==> config.mk <==
export PLATFORM = ihp-sg13g2
export DESIGN_NAME = trdb_packet_decoder_flat
export DESIGN_NICKNAME = d
export VERILOG_FILES = /design/src/rtl/trdb_packet_decoder_if.sv /design/src/rtl/trdb_packet_decoder.sv /design/src/flat_wrapper.sv
export SDC_FILE = /design/constraint.sdc
export NUM_CORES = 1
export LEC_CHECK = 0
export BUFFER_PORTS_ARGS = -buffer_cell sg13g2_buf_4
export CORE_ASPECT_RATIO = 1.4
export CORE_MARGIN = 20
export CORE_UTILIZATION = 50
export DETAILED_ROUTE_END_ITERATION = 10
export GPL_TIMING_DRIVEN = 0
export PLACE_DENSITY = 0.78
export SLEW_MARGIN = 5
export SYNTH_ARGS = -nofsm -noshare
export SYNTH_HDL_FRONTEND = slang
export SYNTH_SLANG_ARGS = --single-unit
==> constraint.sdc <==
create_clock -name clk_i -period 3.6 [get_ports clk_i]
set_input_delay 0.72 -clock clk_i [delete_from_list [all_inputs] [get_ports clk_i]]
set_output_delay 0.72 -clock clk_i [all_outputs]
set_load 0.005 [all_outputs]
==> src/rtl/trdb_packet_decoder_if.sv <==
// Trace packet types and the packet handshake bus feeding trdb_packet_decoder.
// The enum encodings follow the trace encoder's packet format fields.
typedef enum logic [1:0] {
  F_OPT_EXT    = 2'd0,
  F_DIFF_DELTA = 2'd1,
  F_ADDR_ONLY  = 2'd2,
  F_SYNC       = 2'd3
} trdb_format_e;

typedef enum logic [1:0] {
  SF_START   = 2'd0,
  SF_TRAP    = 2'd1,
  SF_CONTEXT = 2'd2,
  SF_SUPPORT = 2'd3
} trdb_f_sync_subformat_e;

typedef enum logic [1:0] {
  NO_CHANGE  = 2'd0,
  ENDED_REP  = 2'd1,
  TRACE_LOST = 2'd2,
  ENDED_NTR  = 2'd3
} qual_status_e;

interface trdb_packet_decoder_if #(
  parameter int XLEN         = 32,
  parameter int MAX_BRANCHES = 31
) ();
  localparam int KW = $clog2(XLEN) + 1;

  logic                   valid_i;
  logic                   ready_o;
  trdb_format_e           packet_format_i;
  trdb_f_sync_subformat_e packet_f_sync_subformat_i;
  logic [4:0]             branches_i;
  logic [MAX_BRANCHES-1:0] branch_map_i;
  logic [XLEN-1:0]        addr_i;
  logic [KW-1:0]          keep_bits_i;
  logic                   thaddr_i;
  qual_status_e           qual_status_i;

  modport master (
    output valid_i, packet_format_i, packet_f_sync_subformat_i, branches_i,
           branch_map_i, addr_i, keep_bits_i, thaddr_i, qual_status_i,
    input  ready_o
  );

  modport slave (
    input  valid_i, packet_format_i, packet_f_sync_subformat_i, branches_i,
           branch_map_i, addr_i, keep_bits_i, thaddr_i, qual_status_i,
    output ready_o
  );
endinterface

==> src/rtl/trdb_packet_decoder.sv <==
// Trace packet decoder: serializes branch maps and rebuilds PCs from compressed addresses.
// Define TRDB_DEC_FULL_ADDR_EN to treat F_DIFF_DELTA/F_ADDR_ONLY addresses as absolute.
module trdb_packet_decoder #(
  parameter int XLEN         = 32,
  parameter int MAX_BRANCHES = 31
) (
  input  logic                  clk_i,
  input  logic                  rst_i,
  trdb_packet_decoder_if.slave  pkt,
  output logic                  branch_valid_o,
  output logic                  branch_taken_o,
  output logic                  addr_valid_o,
  output logic [XLEN-1:0]       addr_o,
  output logic                  trap_o,
  output logic                  synced_o,
  output qual_status_e          qual_status_o,
  output logic                  err_o
);

  localparam int KW = $clog2(XLEN) + 1;

`ifdef TRDB_DEC_FULL_ADDR_EN
  localparam bit FullAddr = 1'b1;
`else
  localparam bit FullAddr = 1'b0;
`endif

  typedef enum logic [1:0] {S_IDLE, S_BRANCH, S_ADDR, S_BUSY} state_e;

  state_e                  r_state, w_next_state;
  logic [4:0]              r_cnt;
  logic [MAX_BRANCHES-1:0] r_map;
  logic [XLEN-1:0]         r_addr;
  logic [XLEN-1:0]         r_last_addr;
  logic                    r_has_addr, r_trap, r_err;
  logic                    r_synced;
  qual_status_e            r_qual;

  logic                    w_accept;
  logic [4:0]              w_nb;
  logic                    w_has_addr, w_drop, w_trap, w_sets_sync, w_support;
  logic [XLEN-1:0]         w_sext, w_target;
  logic                    w_unused;

  // Keep bits [k-1:0], replicate bit k-1 upward; k=0 or k>XLEN means no extension.
  function automatic logic [XLEN-1:0] sext(input logic [XLEN-1:0] a, input logic [KW-1:0] k);
    int              kk;
    logic [XLEN-1:0] hi;
    logic [XLEN-1:0] sh;
    kk = (k == '0 || int'(k) > XLEN) ? XLEN : int'(k);
    hi = {XLEN{1'b1}} << kk;
    sh = a >> (kk - 1);
    return sh[0] ? (a | hi) : (a & ~hi);
  endfunction

  assign w_accept = pkt.valid_i && (r_state == S_IDLE);
  assign w_sext   = sext(pkt.addr_i, pkt.keep_bits_i);
  assign w_unused = ^{pkt.thaddr_i, r_last_addr};

  always_comb begin
    w_nb        = 5'd0;
    w_has_addr  = 1'b0;
    w_drop      = 1'b0;
    w_trap      = 1'b0;
    w_sets_sync = 1'b0;
    w_support   = 1'b0;
    w_target    = w_sext;
    case (pkt.packet_format_i)
      F_SYNC: begin
        case (pkt.packet_f_sync_subformat_i)
          SF_START:   begin w_has_addr = 1'b1; w_sets_sync = 1'b1; end
          SF_TRAP:    begin w_has_addr = 1'b1; w_sets_sync = 1'b1; w_trap = 1'b1; end
          SF_SUPPORT: w_support = 1'b1;
          default:    w_drop = 1'b1;
        endcase
      end
      F_DIFF_DELTA, F_ADDR_ONLY: begin
        if (!r_synced && !FullAddr) begin
          w_drop = 1'b1;
        end else begin
          if (!FullAddr) w_target = r_last_addr + w_sext;
          if (pkt.packet_format_i == F_ADDR_ONLY) begin
            w_has_addr = 1'b1;
          end else begin
            w_nb       = (pkt.branches_i == 5'd0) ? 5'(MAX_BRANCHES) : pkt.branches_i;
            w_has_addr = (pkt.branches_i != 5'd0);
          end
        end
      end
      default: w_drop = 1'b1;
    endcase
  end

  always_ff @(posedge clk_i) begin
    if (rst_i) r_state <= S_IDLE;
    else       r_state <= w_next_state;
  end

  always_comb begin
    w_next_state = r_state;
    case (r_state)
      S_IDLE: begin
        if (w_accept) begin
          if (w_drop || w_support) w_next_state = S_BUSY;
          else if (w_nb != 5'd0)   w_next_state = S_BRANCH;
          else                     w_next_state = S_ADDR;
        end
      end
      S_BRANCH: if (r_cnt == 5'd1) w_next_state = r_has_addr ? S_ADDR : S_IDLE;
      S_ADDR:   w_next_state = S_IDLE;
      default:  w_next_state = S_IDLE;
    endcase
  end

  always_comb begin
    pkt.ready_o    = (r_state == S_IDLE);
    branch_valid_o = (r_state == S_BRANCH);
    branch_taken_o = (r_state == S_BRANCH) && r_map[0];
    addr_valid_o   = (r_state == S_ADDR);
    addr_o         = (r_state == S_ADDR) ? r_addr : '0;
    trap_o         = (r_state == S_ADDR) && r_trap;
    err_o          = (r_state == S_BUSY) && r_err;
    synced_o       = r_synced;
    qual_status_o  = r_qual;
  end

  // Architectural state: sync flag, qualification status and the differential base.
  always_ff @(posedge clk_i) begin
    if (rst_i) begin
      r_synced    <= 1'b0;
      r_qual      <= NO_CHANGE;
      r_last_addr <= '0;
    end else begin
      if (w_accept && w_sets_sync) r_synced <= 1'b1;
      if (w_accept && w_support) begin
        r_qual <= pkt.qual_status_i;
        if (pkt.qual_status_i == ENDED_NTR || pkt.qual_status_i == ENDED_REP) r_synced <= 1'b0;
      end
      if (r_state == S_ADDR) r_last_addr <= r_addr;
    end
  end

  always_ff @(posedge clk_i) begin
    if (w_accept) begin
      r_map      <= pkt.branch_map_i;
      r_cnt      <= w_nb;
      r_addr     <= w_target;
      r_has_addr <= w_has_addr;
      r_trap     <= w_trap;
      r_err      <= w_drop;
    end else if (r_state == S_BRANCH) begin
      r_map <= r_map >> 1;
      r_cnt <= r_cnt - 5'd1;
    end
  end

endmodule
==> src/flat_wrapper.sv <==
// flat-port wrapper written by rule: the top's interface ports become plain ports
module trdb_packet_decoder_flat 
#(
  parameter int XLEN         = 32,
  parameter int MAX_BRANCHES = 31
)
  (clk_i, rst_i, branch_valid_o, branch_taken_o, addr_valid_o, addr_o, trap_o, synced_o, qual_status_o, err_o, pkt_valid_i, pkt_packet_format_i, pkt_packet_f_sync_subformat_i, pkt_branches_i, pkt_branch_map_i, pkt_addr_i, pkt_keep_bits_i, pkt_thaddr_i, pkt_qual_status_i, pkt_ready_o);
  trdb_packet_decoder_if #(.XLEN(XLEN), .MAX_BRANCHES(MAX_BRANCHES)) pkt_i ();
  input  logic clk_i;
  input  logic rst_i;
  output logic branch_valid_o;
  output logic branch_taken_o;
  output logic addr_valid_o;
  output logic [XLEN-1:0] addr_o;
  output logic trap_o;
  output logic synced_o;
  output qual_status_e qual_status_o;
  output logic err_o;
  input wire logic [$bits(pkt_i.valid_i)-1:0] pkt_valid_i;
  input wire logic [$bits(pkt_i.packet_format_i)-1:0] pkt_packet_format_i;
  input wire logic [$bits(pkt_i.packet_f_sync_subformat_i)-1:0] pkt_packet_f_sync_subformat_i;
  input wire logic [$bits(pkt_i.branches_i)-1:0] pkt_branches_i;
  input wire logic [$bits(pkt_i.branch_map_i)-1:0] pkt_branch_map_i;
  input wire logic [$bits(pkt_i.addr_i)-1:0] pkt_addr_i;
  input wire logic [$bits(pkt_i.keep_bits_i)-1:0] pkt_keep_bits_i;
  input wire logic [$bits(pkt_i.thaddr_i)-1:0] pkt_thaddr_i;
  input wire logic [$bits(pkt_i.qual_status_i)-1:0] pkt_qual_status_i;
  output wire logic [$bits(pkt_i.ready_o)-1:0] pkt_ready_o;
  assign pkt_i.valid_i = pkt_valid_i;
  assign pkt_i.packet_format_i = pkt_packet_format_i;
  assign pkt_i.packet_f_sync_subformat_i = pkt_packet_f_sync_subformat_i;
  assign pkt_i.branches_i = pkt_branches_i;
  assign pkt_i.branch_map_i = pkt_branch_map_i;
  assign pkt_i.addr_i = pkt_addr_i;
  assign pkt_i.keep_bits_i = pkt_keep_bits_i;
  assign pkt_i.thaddr_i = pkt_thaddr_i;
  assign pkt_i.qual_status_i = pkt_qual_status_i;
  assign pkt_ready_o = pkt_i.ready_o;
  trdb_packet_decoder #(.XLEN(XLEN), .MAX_BRANCHES(MAX_BRANCHES)) u_core (.clk_i(clk_i), .rst_i(rst_i), .pkt(pkt_i), .branch_valid_o(branch_valid_o), .branch_taken_o(branch_taken_o), .addr_valid_o(addr_valid_o), .addr_o(addr_o), .trap_o(trap_o), .synced_o(synced_o), .qual_status_o(qual_status_o), .err_o(err_o));
endmodule
==> metrics list, run 1 <==
- After synthesis, the cell types taking the most area are sg13g2_dfrbpq_1 (36%), sg13g2_o21ai_1 (9.0%), sg13g2_nand2_1 (8.8%).
- On the worst path, the slowest cell contributes a delay of 0.23 ns.
- Number of nets at the end of the flow: 1,567
- Setup slack on the critical path of the routed design comes to -0.246 ns.
* Total count of hold-check failures in the final report: 0
- Fraction of layout cells with a size suffix above 1: 0.154
* Average routed wire per standard cell: 26.4 um
* Vias in the first global route: 8,348
- The worst hold path belongs to the class flip-flop to flip-flop.
* Clock tree from TritonCTS: built
- Final-layout setup total negative slack: -1.18 ns
- Post-layout total power: 4.04 mW
- Measured in cells, the most critical reg-to-reg path has a length of 23.
* Worst slack on hold paths: 0.285 ns
- Most numerous cell on the critical path: sg13g2_o21ai_1
* Instance count of the mapped netlist: 1,107
- Sum of Metal4 wire segment lengths after detailed routing: 4750 um
- Detailed-routed wire length on Metal3: 15,200 um
- The flow inserted 0 tap cells.
* Largest net degree at the start of global routing: 17
- The worst-case IR drop observed on VDD is 0.0115 V.
- After synthesis, the largest family of logic cells by area is simple AND/OR/NAND/NOR gates.
- By instance count, the leading cell after synthesis is sg13g2_nand2_1.
- Final Cell Area: 19,400 um2
- # Max-Cap Violations: 0
* Commonest cells in the synthesized netlist: sg13g2_nand2_1 (176), sg13g2_o21ai_1 (144), sg13g2_dfrbpq_1 (108)
- Top cell family by delay on the critical path: compound AO/OA/AOI/OAI gates
- After synthesis the cells add up to 14,500 um2.
- Clock period minus worst slack: 3.85 ns
* Count of placed standard cells in the final layout, fillers left out: 1,485
- Clock latency on the worst-skew pair: 0.30 ns
* Capturing element type of the critical path: flip-flop
- For this run, the number of Yosys warnings is 1.
- The startpoint identified for the worst register-to-register timing path is u_core.r_last_addr[0]$_SDFFE_PP0P_.
- TritonCTS Buffers: 17
- Number of instances in the placed design: 1,375
- Required time at the endpoint of the critical path: 3.79 ns
- For this run, the register share of the synthesized area comes to 0.365.
- Crit Reg-Reg Endpoint: u_core.r_addr[30]$_DFFE_PP_
* Number of failing setup endpoints in the final timing report: 11
- Synthesis instantiated 35 different standard cells from the library.
- Fraction of synthesized cell area taken by the top area cell type: 0.365
- Using the TritonRoute via totals, the vias-per-cell ratio works out to 6.18.
- Max stage delay cell, worst path: sg13g2_mux4_1
* Hold depth: 2
- The region available for standard cell placement spans 28,200 um2.
- The initialized floorplan defines 52 standard-cell rows.
- Root buffer cell: sg13g2_buf_8
- On the final layout, the worst clock skew is 0.0103 ns.
- Sink of the worst hold path: u_core.r_addr[11]$_DFFE_PP_
- The first global-routing pass estimated 57,300 um of wire.
- Quantity of hold-fixing buffers added after cts: 0
* Via count: 9,172
- The worst setup path is launched from an input port.
- Clock-pin slew was measured on the worst setup and hold paths at 0.03 ns.
- The floorplan step set the die height to 241 um.
* Filler Cell Count: 1,414
- Routability-driven placement finished with a final weighted congestion of 0.562.
- Of the total synthesized cell area, the portion taken by AND, OR, NAND and NOR gates is 0.253.
* Count of TritonRoute iterations in the first routing pass: 5
- Period utilisation layout: 1.07
- The area growth from synthesis to layout is 33.8%.
- Mux cell area share after synthesis: 0.0240
- Number of antenna cells inserted: 0
- For this run the aggregate overflow at the end of global routing stands at 0.
- For this design the static power due to leakage is 682 nW.
- Port Buffers: 115
* Fmax: 260 MHz
* Reg-to-reg setup timing slack: 0.74 ns
- Number of top-level pins: 125
- Largest fanout on the critical path: 8
- Dividing the synthesized area by the synthesized cell count gives 13.1 um2.
- Setup repair after global routing could not meet its margin everywhere.
* # clock sinks: 108
- In this run the power density over the cells is 208 nW/um2.
- The floorplan step defined a die boundary enclosing 44,400 um2.
- Final Max Slew Viols: 0
- Number of synthesized register bits: 108
* Violations in the final reports: max-fanout violations, negative setup slack
- Fin util: 0.688
- Width of the die: 184 um
- For this configuration, the core starts out at a cell density of 0.514.
- Counting along the longest clock path gives a buffer depth of 2.
* Count of antenna-violating nets left after detailed routing: 0
* Sum of routed wire length over all layers: 39,200 um
* DRC: 0
- Once placement finished, the instance area stood at 17,300 um2.
- Post-synthesis xor/xnor area fraction: 0.0661
* Total routed wire length on the Metal2 layer: 19,200 um
- The run finished, with violations left.
- Total global-route track usage: 0.114
- The most used flip-flop cell after synthesis is sg13g2_dfrbpq_1.
* Detailed Place HPWL: 29,600 um
- Number of max-fanout violations in the final report: 1
- The most critical setup path has its startpoint at pkt_keep_bits_i[0].
- In this run the tightest slew margin relative to its limit is 0.890.
- Compound-cell area share of the yosys netlist: 0.203
* Number of levels the H-tree was split into: 4
- Initial antenna violation count: 0
- sg13g2_dfrbpq_1 takes more of the synthesized area than any other cell.
* Measured slew at the worst slew-check pin: 0.276 ns
- Worst Setup Slack post-DPL: -1.28 ns
- The worst hold path begins at u_core.r_addr[11]$_DFFE_PP_.
- For this block, the initial DRC count from the detailed router was 698.
* Total buffers and inverters traversed by the critical path: 9
- Data on the critical path arrives at its endpoint at 4.03 ns.
* Class of the most critical setup path: input port to flip-flop
how the worst max path moves through the flow:
stage               cells past startpoint  slack (ns)                           to
finish                                 28       -0.25  u_core.r_addr[30]$_DFFE_PP_
global route                           28       -0.38  u_core.r_addr[30]$_DFFE_PP_
CTS                                    29       0.001  u_core.r_addr[30]$_DFFE_PP_
detailed placement                     27       -1.28  u_core.r_addr[31]$_DFFE_PP_
global placement                       24       -0.75  u_core.r_addr[30]$_DFFE_PP_
floorplan                              23       -0.05  u_core.r_addr[30]$_DFFE_PP_
state kept, by name, indices dropped and copies added, names as in the netlist:
| name | count |
|---|---|
| u_core.synced_o | 1 |
| u_core.r_map | 31 |
| u_core.r_err | 1 |
| u_core.r_has_addr | 1 |
| u_core.r_trap | 1 |
| u_core.qual_status_o | 2 |
| u_core.r_addr | 32 |
| u_core.r_cnt | 5 |
| u_core.r_state | 2 |
| u_core.r_last_addr | 32 |
repair_timing:
action                                  4_1_cts  5_1_grt
gates resized for setup                      59       38
pin swaps                                    59       58
endpoints found under the setup margin       21       14
setup buffers                                65       36
kinds of logic (layout without fill, tap and decap cells):
group | Yosys count | after routing
simple gates | 433 | 433
compound gates | 299 | 299
buf+inv | 183 | 454
flops | 108 | 108
xor+xnor | 66 | 66
mux | 17 | 17
other cells | 1 | 108
cell usage in the layout, fill, tap and decap left out, types with 31 or more instances in the layout:
cell type	Yosys	routed
sg13g2_nand3_1	36	36
sg13g2_buf_4	9	124
sg13g2_a21oi_1	81	70
sg13g2_inv_1	95	97
sg13g2_buf_1	70	176
sg13g2_o21ai_1	144	144
sg13g2_and2_1	34	31
sg13g2_nand2_1	176	170
sg13g2_nor2_1	70	63
sg13g2_xnor2_1	51	51
sg13g2_dfrbpq_1	108	108
sg13g2_a22oi_1	38	38
sg13g2_tiehi	1	108
worst register-to-register path, stage by stage, from the launching register on:
cell,delay [ns]
sg13g2_dfrbpq_1,0.20
sg13g2_nand2_1,0.11
sg13g2_inv_1,0.05
sg13g2_a221oi_1,0.07
sg13g2_a21oi_1,0.09
sg13g2_inv_1,0.06
sg13g2_a21o_1,0.12
sg13g2_a21o_1,0.13
sg13g2_o21ai_1,0.13
sg13g2_buf_2,0.13
sg13g2_and2_2,0.12
sg13g2_a221oi_1,0.07
sg13g2_buf_2,0.12
sg13g2_a221oi_1,0.13
sg13g2_buf_2,0.13
sg13g2_a22oi_1,0.12
sg13g2_nor3_2,0.13
sg13g2_a221oi_1,0.09
sg13g2_nor3_1,0.12
sg13g2_o21ai_1,0.12
sg13g2_o21ai_1,0.15
sg13g2_buf_2,0.13
sg13g2_mux4_1,0.23
sg13g2_nand2_2,0.03
power breakdown:
part	switching (mW)	internal, mW
logic	0.505	0.397
clock network	0.372	0.669
registers	0.108	1.99
routing by layer:
metal   vias up  track usage  part of all wire
Metal5        -            0            0.0019
Metal4       14       0.0162              0.12
Metal3      613        0.158              0.39
Metal2     4102        0.300              0.49
Metal1     4443            -                 -
cell type report:
type	count	area, um2	share of cell area
tie cells	108	784	0.0404
repair buffers	257	3040	0.157
clock inverters	4	21.8	0.00112
multi-input cells	815	8130	0.419
clock buffers	17	749	0.0386
inverters	95	521	0.0268
flip-flops and latches	108	5290	0.273
plain buffers	81	864	0.0445
Note: power is estimated with default switching activity, not from simulation.
==> run 2, diff against run 1 <==
--- a/config.mk
+++ b/config.mk
@@ -12,6 +12,7 @@
 export DETAILED_ROUTE_END_ITERATION = 10
 export GPL_TIMING_DRIVEN = 0
 export PLACE_DENSITY = 0.78
+export RECOVER_POWER = 100
 export SLEW_MARGIN = 5
 export SYNTH_ARGS = -nofsm -noshare
 export SYNTH_HDL_FRONTEND = slang
==> run 2 against run 1 <==
Compared with the run above:
- the flow still finishes with violations (max-fanout violations, negative setup slack)
- final cell count unchanged
- largest cell class unchanged
- clock skew about the same
- sequential cell count unchanged
- routed wire length increased by 0.29%
==> metrics list, run 2 (synthesis gave the netlist of run 1 again) <==
* Clock tree from TritonCTS: built (unchanged)
- The nature of the critical path endpoint was a flip-flop (unchanged).
- Number of top-level pins: 125 (unchanged)
- The cell depth of the worst setup path came to 28 (unchanged).
- The total detailed-routing wirelength came to 39,300 um (was 39,200 um).
* Most numerous cell on the critical path: sg13g2_o21ai_1 (unchanged)
- Number of max-fanout violations in the final report: 1 (unchanged)
- The headroom to the max-slew limit came to 0.894 (was 0.890).
- The beginning of the worst register-to-register path was u_core.r_last_addr[0]$_SDFFE_PP0P_ (unchanged).
- Max stage delay cell, worst path: sg13g2_nand3_1 (was sg13g2_mux4_1)
* Top cell family by delay on the critical path: simple AND/OR/NAND/NOR gates (was compound AO/OA/AOI/OAI gates)
- Number of failing setup endpoints in the final timing report: 11 (unchanged)
- Wire length of the first global-routing pass: 57,300 um (unchanged)
- Power density cells: 208 nW/um2 (about the same)
* Commonest non-fill, non-tap cells in the layout: sg13g2_buf_1 (177), sg13g2_nand2_1 (170), sg13g2_o21ai_1 (144) (was sg13g2_buf_1 (176), sg13g2_nand2_1 (170), sg13g2_o21ai_1 (144))
* Final Cell Area: 19,400 um2 (about the same)
- The critical path launch point type was an input port (unchanged).
- The actual transition at the worst max-transition pin was 0.266 ns (was 0.276 ns).
- The starting utilization of the core area is 0.514 (unchanged).
- The overall power consumption was 4.04 mW (about the same).
- The part of the total power dissipated in the clock network is 0.258 (about the same).
* Clock latency on the worst-skew pair: 0.31 ns (was 0.30 ns)
* Class of the most critical setup path: input port to flip-flop (unchanged)
- Worst clock skew on the final layout: 0.00983 ns (was 0.0103 ns)
* Number of instances in the placed design: 1,375 (unchanged)
- Die ar.: 44,400 um2 (unchanged)
- Fraction of layout cells with a size suffix above 1: 0.141 (was 0.154)
- The final critical-path setup slack is -0.268 ns (was -0.246 ns).
- The initial antenna violation count was 0 (unchanged).
* Critical Path End: u_core.r_addr[30]$_DFFE_PP_ (unchanged)
* Fmax: 259 MHz (was 260 MHz)
- Root buffer cell: sg13g2_buf_8 (unchanged)
- The worst-path maximum fanout was 8 (unchanged).
* Worst slack on hold paths: 0.286 ns (was 0.285 ns)
- # clock sinks: 108 (unchanged)
* Crit Reg-Reg Endpoint: u_core.r_addr[30]$_DFFE_PP_ (unchanged)
- Registers with the highest flip-flop counts: u_core.r_addr x32, u_core.r_last_addr x32, u_core.r_map x31 (unchanged)
- The deepest clock path buffer count is 2 (unchanged).
* Number of levels the H-tree was split into: 4 (unchanged)
- Setup repair after global routing missed its margin: yes (unchanged).
- The number of fill cells is 1,413 (was 1,414).
* Via count: 9,164 (was 9,172)
- Total global-route track usage: 0.114 (unchanged)
* Post-CTS clock slew at the launch and capture registers of the worst setup and hold paths: 0.03 ns (about the same)
- Number of placement rows: 52 (unchanged)
* Reg-to-reg setup timing slack: 0.73 ns (was 0.74 ns)
* Internal power: 3.05 mW (about the same)
- Detailed Place HPWL: 29,600 um (unchanged)
- Type of the most critical hold path: flip-flop to flip-flop (unchanged)
- The number of remaining DRC errors is 0 (unchanged).
* TritonCTS Buffers: 17 (unchanged)
- Grt ovf: 0 (unchanged)
* Required time at the endpoint of the critical path: 3.79 ns (about the same)
- The leading cell type in the layout, fill and taps excluded is sg13g2_buf_1 (unchanged).
* Static power due to leakage: 680 nW (was 682 nW)
- The number of antenna diodes came to 0 (unchanged).
- Count of antenna-violating nets left after detailed routing: 0 (unchanged)
- Number of nets at the end of the flow: 1,567 (unchanged)
- Clock period minus worst slack: 3.87 ns (was 3.85 ns)
- IR Drop Worst-Case VDD: 0.0116 V (was 0.0115 V)
* Final estimated routing congestion in global placement: 0.562 (unchanged)
* Total count of hold-check failures in the final report: 0 (unchanged)
- Detailed router's first-iteration violation count: 688 (was 698)
- Placed instance area: 17,300 um2 (unchanged)
- The proportion of power drawn by combinational gates was 0.222 (was 0.223).
* Final Max Slew Viols: 0 (unchanged)
- The cell count of the worst reg-to-reg path was 23 (unchanged).
* # Max-Cap Violations: 0 (unchanged)
- CP Data Arrival Time: 4.06 ns (was 4.03 ns)
- The via count of the first global-routing pass is 8,348 (unchanged).
- Run status: finished, violations left (unchanged).
* Vertical die dimension: 241 um (unchanged)
* Port Buffers: 115 (unchanged)
- The post-synthesis to final-layout area growth is 33.8% (about the same).
* Average routed wire per standard cell: 26.5 um (was 26.4 um)
* Core Box Area: 28,200 um2 (unchanged)
- The stage delay of the slowest cell on the critical path was 0.23 ns (about the same).
* Period utilisation layout: 1.07 (about the same)
* Width of the die: 184 um (unchanged)
- Net load switching power: 0.984 mW (was 0.985 mW)
- Routed vias/inst: 6.17 (was 6.18)
- Count of inserted tapcells: 0 (unchanged)
- The switching power share of the total was 0.244 (about the same).
- The timing startpoint of the critical path is pkt_keep_bits_i[0] (unchanged).
- Count of placed standard cells in the final layout, fillers left out: 1,485 (unchanged)
* Largest net degree at the start of global routing: 17 (unchanged)
- Total buffers and inverters traversed by the critical path: 9 (unchanged)
* Violations in the final reports: max-fanout violations, negative setup slack (unchanged)
* Count of TritonRoute iterations in the first routing pass: 5 (unchanged)
- Sequential power share: 0.520 (was 0.519)
## run 2: changes by cell type in the layout (fill, tap and decap cells not counted)
cell                  delta
sg13g2_buf_4            -19
sg13g2_dlygate4sd2_1    +18
sg13g2_buf_1             +1
## run 2: final cells by class
cell class              count  area, um2  area share
clock buffers              17        749      0.0386
flip-flops and latches    108       5290       0.273
multi-input cells         815       8130       0.419
clock inverters             4       21.8     0.00112
plain buffers              81        864      0.0445
tie cells                 108        784      0.0404
repair buffers            257       3030       0.156
inverters                  95        521      0.0269
## run 2: timing repair
item	CTS	global route
hold buffers	0	0
setup endpoints to repair	21	14
endpoints found under the hold margin	0	0
resized for setup	59	38
cloned	0	0
pin swaps	59	58
setup buffers	65	36
## run 2: worst min path at each step
stage,depth (start not counted),end,start
floorplan,2,u_core.r_trap$_SDFFCE_PN0P_,u_core.r_trap$_SDFFCE_PN0P_
global route,2,u_core.r_addr[10]$_DFFE_PP_,u_core.r_addr[10]$_DFFE_PP_
global placement,2,u_core.r_addr[11]$_DFFE_PP_,u_core.r_addr[11]$_DFFE_PP_
detailed placement,2,u_core.r_addr[11]$_DFFE_PP_,u_core.r_addr[11]$_DFFE_PP_
CTS,2,u_core.r_addr[11]$_DFFE_PP_,u_core.r_addr[11]$_DFFE_PP_
finish,2,u_core.r_addr[20]$_DFFE_PP_,u_core.r_addr[20]$_DFFE_PP_
## run 2: worst min-delay path, cell delays in order (launching register included)
cell	delay, ns
sg13g2_dfrbpq_1	0.17
sg13g2_nand2_1	0.04
sg13g2_o21ai_1	0.04
## run 2: per-layer routing
layer / wire [um] / share of wire / up-vias / GRT usage
Metal3: 15300 / 0.39 / 616 / 0.158
Metal1: - / - / 4443 / -
Metal4: 4890 / 0.12 / 10 / 0.0162
Metal2: 19100 / 0.49 / 4095 / 0.300
Metal5: 24 / 0.00061 / - / 0
## run 2: stage by stage
stage                     setup slack, ns  utilization  TNS [ns]
after floorplan                   -0.0466            -   -0.0466
after global placement             -0.748        0.601     -7.37
after detailed placement            -1.28        0.612    -18.42
after CTS                         0.00132        0.668         0
after global routing               -0.381        0.687     -3.10
final                              -0.268        0.687     -1.37
## run 2: power groups by stage
| stage | combinational (mW) | sequential [mW] | clock (mW) |
|---|---|---|---|
| 2_1_floorplan | 0.520 | 2.07 | 0 |
| 3_3_place_gp | 0.731 | 2.10 | 0 |
| 3_5_place_dp | 0.784 | 2.11 | 0 |
| 4_1_cts | 0.837 | 2.10 | 1.06 |
| 5_1_grt | 0.984 | 2.12 | 1.09 |
| 6_report | 0.898 | 2.10 | 1.04 |
==> run 3, diff against run 2 <==
--- a/config.mk
+++ b/config.mk
@@ -11,7 +11,7 @@
 export CORE_UTILIZATION = 50
 export DETAILED_ROUTE_END_ITERATION = 10
 export GPL_TIMING_DRIVEN = 0
-export PLACE_DENSITY = 0.78
+export PLACE_DENSITY = 0.75
 export RECOVER_POWER = 100
 export SLEW_MARGIN = 5
 export SYNTH_ARGS = -nofsm -noshare
==> constraint.sdc (replaced) <==
create_clock -name clk_i -period 3.93 [get_ports clk_i]
set_input_delay 0.786 -clock clk_i [delete_from_list [all_inputs] [get_ports clk_i]]
set_output_delay 0.786 -clock clk_i [all_outputs]
set_load 0.005 [all_outputs]
==> run 3 against run 2 <==
Compared with the run above:
- the flow still finishes with violations (max-fanout violations, negative setup slack)
- combinational power decreased by 12%
- utilization fell by 0.75 points
- non-clock buffer count is 5 lower
- routed wire length shrank 4.5%
- die area unchanged
- total power fell by 9.0%
- global-route usage down 0.55 points
- sequential cell count stayed put
- critical path type unchanged
- critical endpoint is now u_core.r_addr[27]$_DFFE_PP_
- largest cell class unchanged
==> metrics list, run 3 (synthesis gave the netlist of run 1 again) <==
- The global-route congestion overflow total is 0 (unchanged).
- The power per unit of standard cell area was 191 nW/um2 (was 208 nW/um2).
* Max Buffers Root-to-Sink: 2 (unchanged)
* Fin util: 0.680 (was 0.687)
- The TritonCTS clock tree is built (unchanged).
- Registers with the highest flip-flop counts: u_core.r_addr x32, u_core.r_last_addr x32, u_core.r_map x31 (unchanged)
* Average routed wire per standard cell: 25.4 um (was 26.5 um)
- Start point of the worst min-delay path: u_core.r_addr[11]$_DFFE_PP_ (was u_core.r_addr[20]$_DFFE_PP_)
- Largest fanout on the critical path: 8 (unchanged)
- The number of antenna-violating nets in the routed design was 0 (unchanged).
- Wire length of the first global-routing pass: 54,900 um (was 57,300 um)
* # clock sinks: 108 (unchanged)
- The number of remaining DRC errors came to 0 (unchanged).
* Detailed Place HPWL: 28,500 um (was 29,600 um)
- Vias in the first global route: 8,227 (was 8,348)
* Required time at the endpoint of the critical path: 4.09 ns (was 3.79 ns)
- The number of fill cells was 1,428 (was 1,413).
* Switching part of the total: 0.242 (was 0.244)
- Total count of hold-check failures in the final report: 0 (unchanged)
* Via count: 8,798 (was 9,164)
* Die ar.: 44,400 um2 (unchanged)
* Top cell family by delay on the critical path: simple AND/OR/NAND/NOR gates (unchanged)
- Worst reg2reg path startpoint: u_core.r_last_addr[0]$_SDFFE_PP0P_ (unchanged)
- The number of buffers inserted during clock tree synthesis came to 17 (unchanged).
- Layout overhead on the synthesized area: 32.3% (was 33.8%)
- Starting utilization of the core area: 0.514 (unchanged)
- The part of the total power dissipated in sequential elements was 0.522 (was 0.520).
- Initial antenna violation count: 0 (unchanged)
* Post-CTS clock slew at the launch and capture registers of the worst setup and hold paths: 0.03 ns (about the same)
- The clock latency on the worst-skew pair is 0.31 ns (about the same).
* Number of max-fanout violations in the final report: 1 (unchanged)
- Post-layout total power: 3.67 mW (was 4.04 mW)
- Vertical die dimension: 241 um (unchanged)
* Commonest non-fill, non-tap cells in the layout: sg13g2_buf_1 (183), sg13g2_nand2_1 (172), sg13g2_o21ai_1 (144) (was sg13g2_buf_1 (177), sg13g2_nand2_1 (170), sg13g2_o21ai_1 (144))
- Type of the most critical hold path: flip-flop to flip-flop (unchanged)
* Worst clock skew on the final layout: 0.0185 ns (was 0.00983 ns)
- The register-to-register setup slack came to 0.94 ns (was 0.73 ns).
- Most numerous cell on the critical path: sg13g2_buf_16 (was sg13g2_o21ai_1)
* Final estimated routing congestion in global placement: 0.562 (unchanged)
* Fmax: 252 MHz
* Measured slew at the worst slew-check pin: 0.266 ns (about the same)
- Fraction of layout cells with a size suffix above 1: 0.128 (was 0.141)
* Setup repair after global routing missed its margin: yes (unchanged)
- Width of the die: 184 um (unchanged)
- Final Max Slew Viols: 0 (unchanged)
- Number of levels the H-tree was split into: 4 (unchanged)
- The ratio of routed vias to standard cells is 5.94 (was 6.17).
* Number of nets at the end of the flow: 1,562 (was 1,567)
* Largest net degree at the start of global routing: 17 (unchanged)
- Clock Power Share: 0.262 (was 0.258)
* Total buffers and inverters traversed by the critical path: 11 (was 9)
* Period utilisation layout: 1.01
- Worst slew margin: 0.894 (about the same)
- The cell internal power dissipation was 2.78 mW (was 3.05 mW).
- Detailed router's first-iteration violation count: 681 (was 688)
* Port Buffers: 115 (unchanged)
- The buffer cell driving the clock tree root is sg13g2_buf_8 (unchanged).
* Count of TritonRoute iterations in the first routing pass: 5 (unchanged)
* Total global-route track usage: 0.108 (was 0.114)
- First element of the critical path: pkt_keep_bits_i[1] (was pkt_keep_bits_i[0])
* Clock period minus worst slack: 3.96 ns
- # Max-Cap Violations: 0 (unchanged)
- Violations in the final reports: max-fanout violations, negative setup slack (unchanged).
* Number of antenna cells inserted: 0 (unchanged)
- The total setup violations reported at the end of the flow is 1 (was 11).
- Number of top-level pins: 125 (unchanged)
* Net load switching power: 0.888 mW (was 0.984 mW)
- The stage delay of the slowest cell on the critical path came to 0.25 ns (was 0.23 ns).
- The critical path launch point type was an input port (unchanged).
- The nature of the critical path endpoint was a flip-flop (unchanged).
- Proportion of power drawn by combinational gates: 0.216 (was 0.222)
- The path type of the worst setup path is input port to flip-flop (unchanged).
- The critical path arrival came to 4.13 ns (was 4.06 ns).
- The sum of negative setup slack was -0.0332 ns (was -1.37 ns).
* Count of inserted tapcells: 0 (unchanged)
* Max stage delay cell, worst path: sg13g2_a221oi_1 (was sg13g2_nand3_1)
- The row count came to 52 (unchanged).
- Run status: finished, violations left (unchanged)
- The maximum VDD drop was 0.00444 V (was 0.0116 V).
* Leading cell type in the layout, fill and taps excluded: sg13g2_buf_1 (unchanged)
- Static power due to leakage: 685 nW (was 680 nW)
- Worst Setup Slack, final: -0.0332 ns (was -0.268 ns)
* Sum of routed wire length over all layers: 37,600 um (was 39,300 um)
- The area of the placeable core is 28,200 um2 (unchanged).
run 3: cell types whose count changed in the layout (fill, tap and decap cells not counted), moves of 2 or more:
cell                  delta
sg13g2_nor4_2            -3
sg13g2_nor2_1            +2
sg13g2_nor2_2            -2
sg13g2_nand2_1           +2
sg13g2_a21oi_1           +2
sg13g2_buf_4             +2
sg13g2_dlygate4sd2_1     -2
sg13g2_buf_1             +6
sg13g2_nand2_2           -2
sg13g2_buf_2             -8
sg13g2_buf_16            -2
sg13g2_a21oi_2           -2
sg13g2_nor4_1            +3
run 3: final cells by class:
| type | count | area [um2] | area share |
|---|---|---|---|
| timing repair buffer | 250 | 2880 | 0.150 |
| sequential | 108 | 5290 | 0.276 |
| multi-input combinational | 815 | 8070 | 0.420 |
| clock inverter | 4 | 21.8 | 0.00114 |
| inverter | 95 | 521 | 0.0271 |
| tie | 108 | 784 | 0.0409 |
| buffer | 83 | 867 | 0.0452 |
| clock buffer | 17 | 749 | 0.0391 |
run 3: path summary, 6_finish.rpt:
| path | to | depth (start not counted) |
|---|---|---|
| max | u_core.r_addr[27]$_DFFE_PP_ | 29 |
| max reg2reg | u_core.r_addr[27]$_DFFE_PP_ | 25 |
| min | u_core.r_addr[11]$_DFFE_PP_ | 2 |
| min reg2reg | u_core.r_addr[11]$_DFFE_PP_ | 2 |
run 3: power groups by stage:
| stage | logic, mW | clock network [mW] | registers, mW |
|---|---|---|---|
| 5_1_grt | 0.878 | 1.01 | 1.94 |
| 2_1_floorplan | 0.476 | 0 | 1.90 |
| 3_5_place_dp | 0.710 | 0 | 1.93 |
| 4_1_cts | 0.732 | 0.975 | 1.92 |
| 3_3_place_gp | 0.667 | 0 | 1.93 |
| 6_report | 0.791 | 0.963 | 1.92 |
run 3: what timing repair did:
item                                    in CTS  in global routing
hold buffers                                 0                  0
resized for setup                           21                 53
pin swaps                                   18                 56
endpoints found under the setup margin      17                 13
setup buffers                               33                 57
run 3: through the flow:
step | instances | setup slack (ns) | instance area [um2] | hold WS, ns
after floorplan | 1214 | 0.135 | 15300 | 0.261
after global placement | 1329 | -0.591 | 16900 | 0.271
after detailed placement | 1375 | -1.07 | 17300 | 0.275
after CTS | 1427 | 0.00921 | 18400 | 0.285
after global routing | 1480 | -0.246 | 19200 | 0.301
final | 1480 | -0.0332 | 19200 | 0.282
run 3: worst register-to-register path: stages, from the launching register on:
cell and delay (ns):
sg13g2_dfrbpq_1 0.19, sg13g2_nand2_1 0.08, sg13g2_inv_1 0.05, sg13g2_a221oi_1 0.12, sg13g2_a21oi_1 0.06, sg13g2_inv_1 0.07, sg13g2_a21oi_2 0.06, sg13g2_a221oi_1 0.19
sg13g2_o21ai_1 0.09, sg13g2_buf_2 0.11, sg13g2_and2_2 0.11, sg13g2_a221oi_1 0.14, sg13g2_buf_2 0.14, sg13g2_buf_2 0.09, sg13g2_a22oi_1 0.05, sg13g2_buf_2 0.11
sg13g2_nand3_1 0.05, sg13g2_nand3_1 0.13, sg13g2_buf_1 0.11, sg13g2_a221oi_1 0.25, sg13g2_o21ai_1 0.15, sg13g2_buf_1 0.10, sg13g2_and3_1 0.09, sg13g2_nor3_2 0.09
sg13g2_xnor2_1 0.11, sg13g2_o21ai_1 0.11
run 3: per-layer routing:
layer | GRT usage | wire length (um) | up-vias
Metal2 | 0.283 | 19100 | 3918
Metal1 | - | - | 4430
Metal5 | 0 | 2 | -
Metal3 | 0.157 | 15200 | 448
Metal4 | 0.00964 | 3310 | 2
